$ cat src/rtl/uart_tx_engine.sv
// UART transmit control engine: latches a byte, builds the 11-bit serial frame
// and sequences the load/shift strobes for the downstream shift register.
module uart_tx_engine #(
   parameter int BT_W    = 19,
   parameter int FRAME_W = 11
) (
   input  logic               clock,
   input  logic               reset,
   input  logic               write,
   input  logic [7:0]         data_in,
   input  logic               eight,
   input  logic               pen,
   input  logic               ohel,
   input  logic [BT_W-1:0]    bit_time,
   output logic [FRAME_W-1:0] frame_out,
   output logic               load,
   output logic               shift,
   output logic               tx_ready,
   output logic               tx_done
);

   localparam logic [1:0] IDLE = 2'd0;
   localparam logic [1:0] LOAD = 2'd1;
   localparam logic [1:0] SEND = 2'd2;

   localparam logic [3:0]      LAST_BIT = 4'd10;
   localparam logic [BT_W-1:0] BT_ONE   = {{(BT_W-1){1'b0}}, 1'b1};

   logic [1:0]         state_q, state_d;
   logic [FRAME_W-1:0] frame_q, frame_d;
   logic [BT_W-1:0]    bt_q, bt_d;
   logic [BT_W-1:0]    bt_cnt_q, bt_cnt_d;
   logic [3:0]         bit_cnt_q, bit_cnt_d;
   logic               bit_end_s;

   function automatic logic parity_f(input logic [7:0] d, input logic [7:0] mask,
                                     input logic odd);
      return (^(d & mask)) ^ odd;
   endfunction

   // Bit 0 is the start bit; everything above the data/parity field is stop padding.
   function automatic logic [FRAME_W-1:0] build_frame(input logic [7:0] d, input logic e,
                                                      input logic p, input logic o);
      logic [FRAME_W-1:0] f;
      f      = {FRAME_W{1'b1}};
      f[0]   = 1'b0;
      f[7:1] = d[6:0];
      if (e) begin
         f[8] = d[7];
         f[9] = p ? parity_f(d, 8'hFF, o) : 1'b1;
      end else begin
         f[8] = p ? parity_f(d, 8'h7F, o) : 1'b1;
      end
      return f;
   endfunction

   assign bit_end_s = (state_q == SEND) && (bt_cnt_q == (bt_q - BT_ONE));

   assign frame_out = frame_q;
   assign load      = (state_q == LOAD);
   assign tx_ready  = (state_q == IDLE);
   assign shift     = bit_end_s && (bit_cnt_q != LAST_BIT);
   assign tx_done   = bit_end_s && (bit_cnt_q == LAST_BIT);

   // Next-state and datapath decode for the IDLE -> LOAD -> SEND sequence.
   always_comb begin
      state_d   = state_q;
      frame_d   = frame_q;
      bt_d      = bt_q;
      bt_cnt_d  = bt_cnt_q;
      bit_cnt_d = bit_cnt_q;
      case (state_q)
         IDLE: begin
            if (write) begin
               state_d = LOAD;
               frame_d = build_frame(data_in, eight, pen, ohel);
               bt_d    = (bit_time == {BT_W{1'b0}}) ? BT_ONE : bit_time;
            end else begin
               state_d = IDLE;
            end
         end
         LOAD: begin
            state_d   = SEND;
            bt_cnt_d  = {BT_W{1'b0}};
            bit_cnt_d = 4'd0;
         end
         SEND: begin
            if (bit_end_s) begin
               bt_cnt_d = {BT_W{1'b0}};
               if (bit_cnt_q == LAST_BIT) begin
                  state_d = IDLE;
               end else begin
                  bit_cnt_d = bit_cnt_q + 4'd1;
               end
            end else begin
               bt_cnt_d = bt_cnt_q + BT_ONE;
            end
         end
         default: begin
            state_d = IDLE;
         end
      endcase
   end

   // State registers; reset aborts any frame in flight.
   always_ff @(posedge clock or negedge reset) begin
      if (!reset) begin
         state_q   <= IDLE;
         frame_q   <= {FRAME_W{1'b1}};
         bt_q      <= BT_ONE;
         bt_cnt_q  <= {BT_W{1'b0}};
         bit_cnt_q <= 4'd0;
      end else begin
         state_q   <= state_d;
         frame_q   <= frame_d;
         bt_q      <= bt_d;
         bt_cnt_q  <= bt_cnt_d;
         bit_cnt_q <= bit_cnt_d;
      end
   end

endmodule

$ cat config.mk
export PLATFORM = asap7
export DESIGN_NAME = uart_tx_engine
export DESIGN_NICKNAME = d
export VERILOG_FILES = /design/src/rtl/uart_tx_engine.sv
export SDC_FILE = /design/constraint.sdc
export NUM_CORES = 1
export LEC_CHECK = 0
export ABC_AREA = 1
export BUFFER_PORTS_ARGS = -buffer_cell BUFx3_ASAP7_75t_R
export CAP_MARGIN = 20
export CORE_MARGIN = 1.2
export CORE_UTILIZATION = 50
export CORNER = BC
export DETAILED_ROUTE_END_ITERATION = 12
export GPL_ROUTABILITY_DRIVEN = 0
export PLACE_DENSITY = 0.72
export SLEW_MARGIN = 20
export SYNTH_ARGS = -nofsm -noshare
export SYNTH_HDL_FRONTEND = slang
export SYNTH_SLANG_ARGS = --single-unit
$ cat constraint.sdc
# times in ps, capacitances in fF
create_clock -name clock -period 380 [get_ports clock]
set_clock_uncertainty 20 [all_clocks]
set_input_delay 38 -clock clock [delete_from_list [all_inputs] [get_ports clock]]
set_output_delay 38 -clock clock [all_outputs]
set_load 5 [all_outputs]
======== Word level (Yosys, flattened, before mapping) ========
Cells that the tools add are included.
operators by class
  $add $sub $neg .......................... 3
  eq/ne operators ......................... 8
  mux-type cells .......................... 14
  bitwise operators ....................... 2
  reductions and logical operators ........ 11
operators with widths
  cell                   number
  $mux 19                2
  $pmux 19 s2            1
  $add 19x1->19 const B  1
  $eq 19x19->1           1
  $logic_not 19->1       1
  $sub 19x1->19 const B  1
  $reduce_xor 8->1       2
  $mux 4                 2
  $pmux 4 s2             1
  $pmux 2 s3             1
  $mux 1                 5
  $add 4x1->4 const B    1
  $eq 4x4->1 const B     1
  $mux 2                 2
  $ne 2x2->1 const B     2
  $ne 4x4->1 const B     1
  $reduce_and 2->1       2
  $logic_and 1x1->1      3
  $reduce_and 3->1       1
  $eq 2x1->1 const B     1
  $eq 2x2->1 const B     1
  $logic_not 2->1        1
  $ne 2x1->1 const B     1
  $reduce_bool 2->1      1
  $xor 1x1->1            2
word-level totals
  bits in registers ....................... 54
  input bits .............................. 33
  output and inout port bits .............. 15
  word-level logic and storage cells ...... 43

======== Depth between registers and ports, before layout ========
Gate-level depths: netlist of the first run.
  depth in word-level cells ............... 5
  gate-level depth with buffers ........... 13

======== Least setup slack after synthesis of the first run ========
OpenSTA, ideal clock, no wires.
  path kind ............................... flip-flop to flip-flop
  from .................................... register bt_q[1]
  to ...................................... register bt_cnt_q[11]
  setup time .............................. 15.2 ps
  data arrival time ....................... 264.2 ps
  path slack .............................. 80.6 ps
  cell stages (with the launch flop) ...... 12
  buffers on the path ..................... 2
  clock period less this slack ............ 299.4 ps
  cell sequence ........................... DFFASRHQNx1 > NAND2x2 > NOR2x2 > NAND2x2 > NOR3x1 > XOR2x2 > OAI21x1 > NOR3x1 > AO21x1 > BUFx6f > BUFx12f > AOI21x1
between the ends
  word-level cells in the longest chain between the ends .. 5
RTL lines
  item                    line  RTL
  from (decl)             31    logic [BT_W-1:0] bt_q, bt_d;
  from (signal assigned)  116   bt_q <= bt_d;
  $sub 19x1->19           57    assign bit_end_s = (state_q == SEND) && (bt_cnt_q == (bt_q - BT_ONE));
  $eq 19x19->1            57
  $logic_and 1x1->1       57
  $mux 19                 88    if (bit_end_s) begin
  $pmux 19 s2             72    case (state_q)
  to (signal assigned)    111   bt_cnt_q <= {BT_W{1'b0}};
  to (signal assigned)    117   bt_cnt_q <= bt_cnt_d;
  to (decl)               32    logic [BT_W-1:0] bt_cnt_q, bt_cnt_d;
No other way between the ends.
A chain may end at the register's enable or synchronous reset.

======== Final worst setup path of the first run ========
  from .................................... register bt_q[4]
  to ...................................... output tx_done
between the ends
  word-level cells in the longest chain between the ends .. 4
RTL lines
  item               line  RTL
  $sub 19x1->19      57
  $eq 19x19->1       57
  $logic_and 1x1->1  57
  $logic_and 1x1->1  63    assign tx_done = bit_end_s && (bit_cnt_q == LAST_BIT);
  to (decl)          19    output logic tx_done
No other way between the ends.

==> flow_summary.toml, run 1 <==
[timing]
fin_crit_ps = 364
rsz0062_at_grt = "false"
period_share_pct = 95.8
fin_ws_ps = 16.1
fmax_ghz = 2.75
slew_headroom_pct = 52.8
slew_viol_final = 0
worst_pin_slew_ps = 151
fin_tns_setup_ps = 0
final-hold-violation-count = 0
finalSetupViolCount = 0

[routing]
drt-m2-wl_um = 453
dr.pass1.iters = 3
via_per_inst = 6.22
via_count = 4396
drc = 0
ant_nets = 0
dr.first_iter.drc_count = 52
wl_m4_um = 89
m3_wirelength_um = 637
wl_per_cell_um = 1.71
wl_mm = 1.21

[place]
dp_hpwl_um = 915
pre_cts_slack_ps = 60.1
port_buffers = 46
dpl.cell_count = 631

[pwr]
cellInternalPower_uw = 691
irDropWorstVdd_mv = 6.86
p_sw_share_pct = 49.1
p_switching_uw = 666
power_uw = 1360
p_leak_uw = 0.0405
combinationalPowerShare_pct = 63.4
clock_power_share_pct = 9.0
pwr-share-seq_pct = 27.6
power_density_nw_per_um2 = 17800

[synthesis]
netlist_instances = 466
ys_seq_area_share_pct = 32.5
ys_top_cells_by_area = "DFFASRHQNx1 (32%), XOR2x2 (11%), NOR2x1 (7.8%)"
avgSynthCellArea_um2 = 0.135
synth_top_area_share_pct = 32.5
ys_types = 32
yosys_warnings = 1
synth-seq-cells = 54
netlist_area_um2 = 63.1
yosysTopAreaCell = "DFFASRHQNx1"

[cts]
numClockSinks = 54
cts_made_buffers = 5
clk_path_buf_depth = 2
cts_root_buffer = "BUFx4"
clkLatencyLatePin_ps = 46
h-tree-depth = 2
cts.clk_slew.worst_paths_ps = 23
tritoncts = "done"

[final_layout]
syn_to_final_growth_pct = 21.2
layout_commonest_cell = "INVx1"
nets = 657
diodes = 0
final_cells = 707
drive_gt1_share_pct = 32.2
layout_common_cells = "INVx1 (60), BUFx2 (59), BUFx3 (57), NOR2x1 (56), TIEHIx1 (55)"

[floorplanning]
die-height_um = 13.6
die_w_um = 13.6
ios = 48
die_area_um2 = 186
rows = 41
initial_core_util_pct = 51.0
core_um2 = 124

[grt]
grt_max_degree = 57
grt-ovfl-total = 0
grt_pass1_vias = 4285
grt_pass1_wl_mm = 1.98
grt_usage_pct = 8.34

[flow_run]
max-cap-violations = 0

[setup_path]
crit_path_max_fanout = 4
worstSetupEndpointType = "output pin"
path_class = "reg2out"
cp-start-kind = "flip-flop"
cp.required_ps = 322
crit_arrival_ps = 306

[min_path]
min_path_type = "in2reg"

[outcome]
outcome = "completed"
area by class of cell:
| type | count | area, µm² |
|---|---|---|
| well taps | 82 | 2.39 |
| inverters | 61 | 2.70 |
| repair buffers | 117 | 9.43 |
| multi-input cells | 330 | 38.2 |
| clock inverters | 2 | 0.190 |
| tie cells | 55 | 2.41 |
| fillers | 654 | 47.3 |
| clock buffers | 6 | 0.685 |
| flip-flops and latches | 54 | 20.5 |
per-stage QoR:
step / area (µm²) / hold slack, ps / util (%)
after global placement: 70.3 / 20.2 / 56.8
after detailed placement: 70.3 / 20.4 / 56.8
after floorplan: 65.4 / -7.79 / -
after global routing: 76.5 / 3.95 / 61.8
final: 76.5 / 6.42 / 61.8
after CTS: 75.4 / 1.28 / 60.9
worst paths after layout:
kind | start | end | slack (ps) | depth (start not counted)
max reg2reg | bt_q[1] | bt_cnt_q[1] | 47 | 12
min reg2reg | frame_out[0] | frame_out[0] | 21 | 1
min in group asynchronous | reset | bt_cnt_q[15] | 10 | 3
min | pen | frame_out[9] | 6 | 4
max | bt_q[4] | tx_done | 16 | 11
max in group asynchronous | reset | frame_out[9] | 264 | 3
routing by layer:
metal / vias up / part of all wire (%) / track usage (%)
M6: 0 / 0 / 0
M1: 1751 / - / -
M4: 28 / 7.4 / 2.57
M7: - / 0 / 0
M3: 175 / 53 / 18.3
M2: 2442 / 37 / 17.5
M5: 0 / 2.5 / 2.14
power groups by stage:
stage / clock [µW] / combinational [µW] / sequential (µW)
after floorplan: 0 / 789 / 335
after CTS: 124 / 844 / 375
after global placement: 0 / 821 / 379
after global routing: 131 / 896 / 381
final: 122 / 860 / 375
after detailed placement: 0 / 826 / 379
state kept, by name (all words and copies together), names as in the netlist:
| name | flops |
|---|---|
| bt_cnt_q | 19 |
| bt_q | 19 |
| frame_out | 10 |
| bit_cnt_q | 4 |
| state_q | 2 |
worst max-delay path: stages, from the launching register on:
cell and delay, ps:
DFFASRHQNx1 57, NAND2x1 27, NOR2x1 21, NAND2x1 19
XOR2x2 27, INVx1 11, AND3x1 19, AND2x2 14
AND4x1 24, NAND3x1 12, NOR2x1 9, BUFx3 17
Yosys cell counts:
library cell and instances:
NAND2x1 48, NAND2x2 4, NOR2x1 56, NOR2x2 4
AND4x1 5, AO21x1 38, INVx1 60, XNOR2x1 1
BUFx12f 1, NAND3x2 1, BUFx4f 1, NOR3x1 15
XNOR2x2 9, OR4x1 6, TIEHIx1 1, OAI22x1 5
AND5x1 1, BUFx3 3, NAND3x1 21, BUFx6f 1
DFFASRHQNx1 54, OR5x1 2, AND2x2 9, XOR2x2 43
OR2x2 3, BUFx2 14, AOI21x1 28, OA21x2 1
OAI21x1 16, INVx3 1, AOI22x1 3, AND3x1 11
timing repair:
item                       4_1_cts  5_1_grt
setup buffers                    0        9
setup endpoints to repair        0        2
gates resized for setup          0        1
hold endpoints to repair        71        1
hold buffers                    58        1
logic make-up (layout without fill, tap and decap cells):
kind of cell / Yosys count / in the layout / synth area share, %
flip-flops: 54 / 54 / 32.5
AO/OA/AOI/OAI: 91 / 91 / 15.4
AND/OR/NAND/NOR: 186 / 186 / 31.4
XOR/XNOR: 53 / 53 / 13.5
buffers and inverters: 81 / 186 / 7.14
other: 1 / 55 / 0.0693
Note: power is estimated with default switching activity, not from simulation.
==> run 2, diff against run 1 <==
--- a/config.mk
+++ b/config.mk
@@ -6,14 +6,16 @@
 export NUM_CORES = 1
 export LEC_CHECK = 0
 export ABC_AREA = 1
-export BUFFER_PORTS_ARGS = -buffer_cell BUFx3_ASAP7_75t_R
 export CAP_MARGIN = 20
+export CELL_PAD_IN_SITES_DETAIL_PLACEMENT = 2
+export CELL_PAD_IN_SITES_GLOBAL_PLACEMENT = 2
 export CORE_MARGIN = 1.2
-export CORE_UTILIZATION = 50
+export CORE_UTILIZATION = 43
 export CORNER = BC
 export DETAILED_ROUTE_END_ITERATION = 12
+export DONT_BUFFER_PORTS = 1
 export GPL_ROUTABILITY_DRIVEN = 0
-export PLACE_DENSITY = 0.72
+export PLACE_DENSITY = 0.84
 export SLEW_MARGIN = 20
 export SYNTH_ARGS = -nofsm -noshare
 export SYNTH_HDL_FRONTEND = slang
==> flow_summary.toml, run 2 (same netlist as run 1, synthesis figures left out) <==
[outcome]
outcome = "finished with violations"
violations = "negative hold slack"

[pwr]
clock_power_share_pct = 8.0
cellInternalPower_uw = 698
power_density_nw_per_um2 = 19100
combinationalPowerShare_pct = 65.9
irDropWorstVdd_mv = 3.50
power_uw = 1420
p_sw_share_pct = 50.7
p_leak_uw = 0.0374
pwr-share-seq_pct = 26.0
p_switching_uw = 718

[timing]
worst_pin_slew_ps = 218
finalSetupViolCount = 0
fmax_ghz = 2.70
fin_tns_setup_ps = 0
final-hold-violation-count = 4
fin_ws_ps = 10.2
period_share_pct = 97.3
slew_viol_final = 0
slew_headroom_pct = 31.8
hold_ws_ps = -2.50
fin_crit_ps = 370

[final_layout]
syn_to_final_growth_pct = 17.3
multi_input_area_um2 = 38.1
final_cells = 691
final_area_um2 = 74.0
regArea_um2 = 20.5
fillCellCount = 984
drive_gt1_share_pct = 29.5
diodes = 0
layout_common_cells = "BUFx2 (87), INVx1 (60), NOR2x1 (56), TIEHIx1 (55), DFFASRHQNx1 (54)"
nets = 635
layout_commonest_cell = "BUFx2"

[grt]
grt_usage_pct = 10.3
grt_pass1_wl_mm = 2.66
grt_max_degree = 55
grt-ovfl-total = 0
grt_pass1_vias = 4685

[cts]
tritoncts = "done"
h-tree-depth = 2
cts.clk_slew.worst_paths_ps = 24
cts.repair.resized = 0
cts_made_buffers = 5
numClockSinks = 54
clk_path_buf_depth = 2
clkLatencyLatePin_ps = 47
cts_root_buffer = "BUFx4"

[setup_path]
crit_arrival_ps = 312
cp-start-kind = "flip-flop"
crit_path_max_fanout = 4
reg2reg_depth = 10
path_class = "reg2out"
cp.required_ps = 322
worstSetupEndpointType = "output pin"
cp_slowest_cell = "DFFASRHQNx1"
cpPeakStageDelay_ps = 59
cp_num_cells = 10
path_delay_family = "simple AND/OR/NAND/NOR gates"
timing.critical_path.buf_inv = 1
crit_chain = "NAND2x1 -> NOR2x1 -> NAND2x1 -> XOR2x2 -> INVx1 -> AND3x1 -> AND2x2 -> AND4x1 -> NAND3x1 -> NOR2x1"

[floorplanning]
die_area_um2 = 211
die-height_um = 14.5
core_um2 = 143
die_w_um = 14.5
rows = 44
ios = 48
initial_core_util_pct = 44.1

[place]
pre_cts_slack_ps = 59.4
placed_area_um2 = 66.7
dp_hpwl_mm = 1.06
port_buffers = 0
dpl.cell_count = 594

[routing]
wl_per_cell_um = 2.54
ant_nets = 0
wl_mm = 1.75
via_count = 4573
dr.first_iter.drc_count = 109
via_per_inst = 6.62
drc = 0
dr.pass1.iters = 3

[min_path]
min_path_type = "in2async"

[flow_run]
max-cap-violations = 0
[run 2: cell type report]
| cell class | instances | share of cell area (%) |
|---|---|---|
| tie cells | 55 | 3.25 |
| inverters | 61 | 3.65 |
| clock buffers | 6 | 0.788 |
| clock inverters | 2 | 0.217 |
| well taps | 88 | 3.47 |
| multi-input cells | 330 | 51.4 |
| repair buffers | 95 | 9.54 |
| flip-flops and latches | 54 | 27.7 |
[run 2: worst paths after layout]
path	from	to	slack, ps
max	bt_q[4]	tx_done	10
min in group clock	pen	frame_out[9]	5
min reg2reg	frame_out[0]	frame_out[0]	23
max in group asynchronous	reset	frame_out[2]	250
min	reset	bt_cnt_q[15]	-2
max reg2reg	bt_q[4]	bt_cnt_q[9]	50
[run 2: metal layers]
layer | global-route usage, % | vias up | wire length, µm
M6 | 0 | 0 | 0
M1 | - | 1707 | -
M3 | 24.2 | 207 | 994
M2 | 19.6 | 2631 | 614
M5 | 2.12 | 0 | 33
M7 | 0 | - | 0
M4 | 3.06 | 28 | 110
[run 2: power groups by stage]
| stage | sequential (µW) | clock (µW) | combinational, µW |
|---|---|---|---|
| floorplan | 335 | 0 | 789 |
| global route | 373 | 119 | 972 |
| detailed placement | 369 | 0 | 811 |
| CTS | 364 | 112 | 897 |
| global placement | 368 | 0 | 797 |
| finish | 369 | 114 | 934 |
[run 2: timing repair]
action | in CTS | in global routing
setup buffers | 0 | 3
endpoints found under the setup margin | 0 | 2
hold buffers | 86 | 0
hold endpoints to repair | 82 | 0
[run 2: stage by stage]
| step | hold slack (ps) | util (%) |
|---|---|---|
| after floorplan | -7.79 | - |
| after global placement | 3.79 | 46.6 |
| after detailed placement | 3.21 | 46.6 |
| after CTS | 4.03 | 51.5 |
| after global routing | 3.51 | 51.7 |
| final | -2.50 | 51.7 |
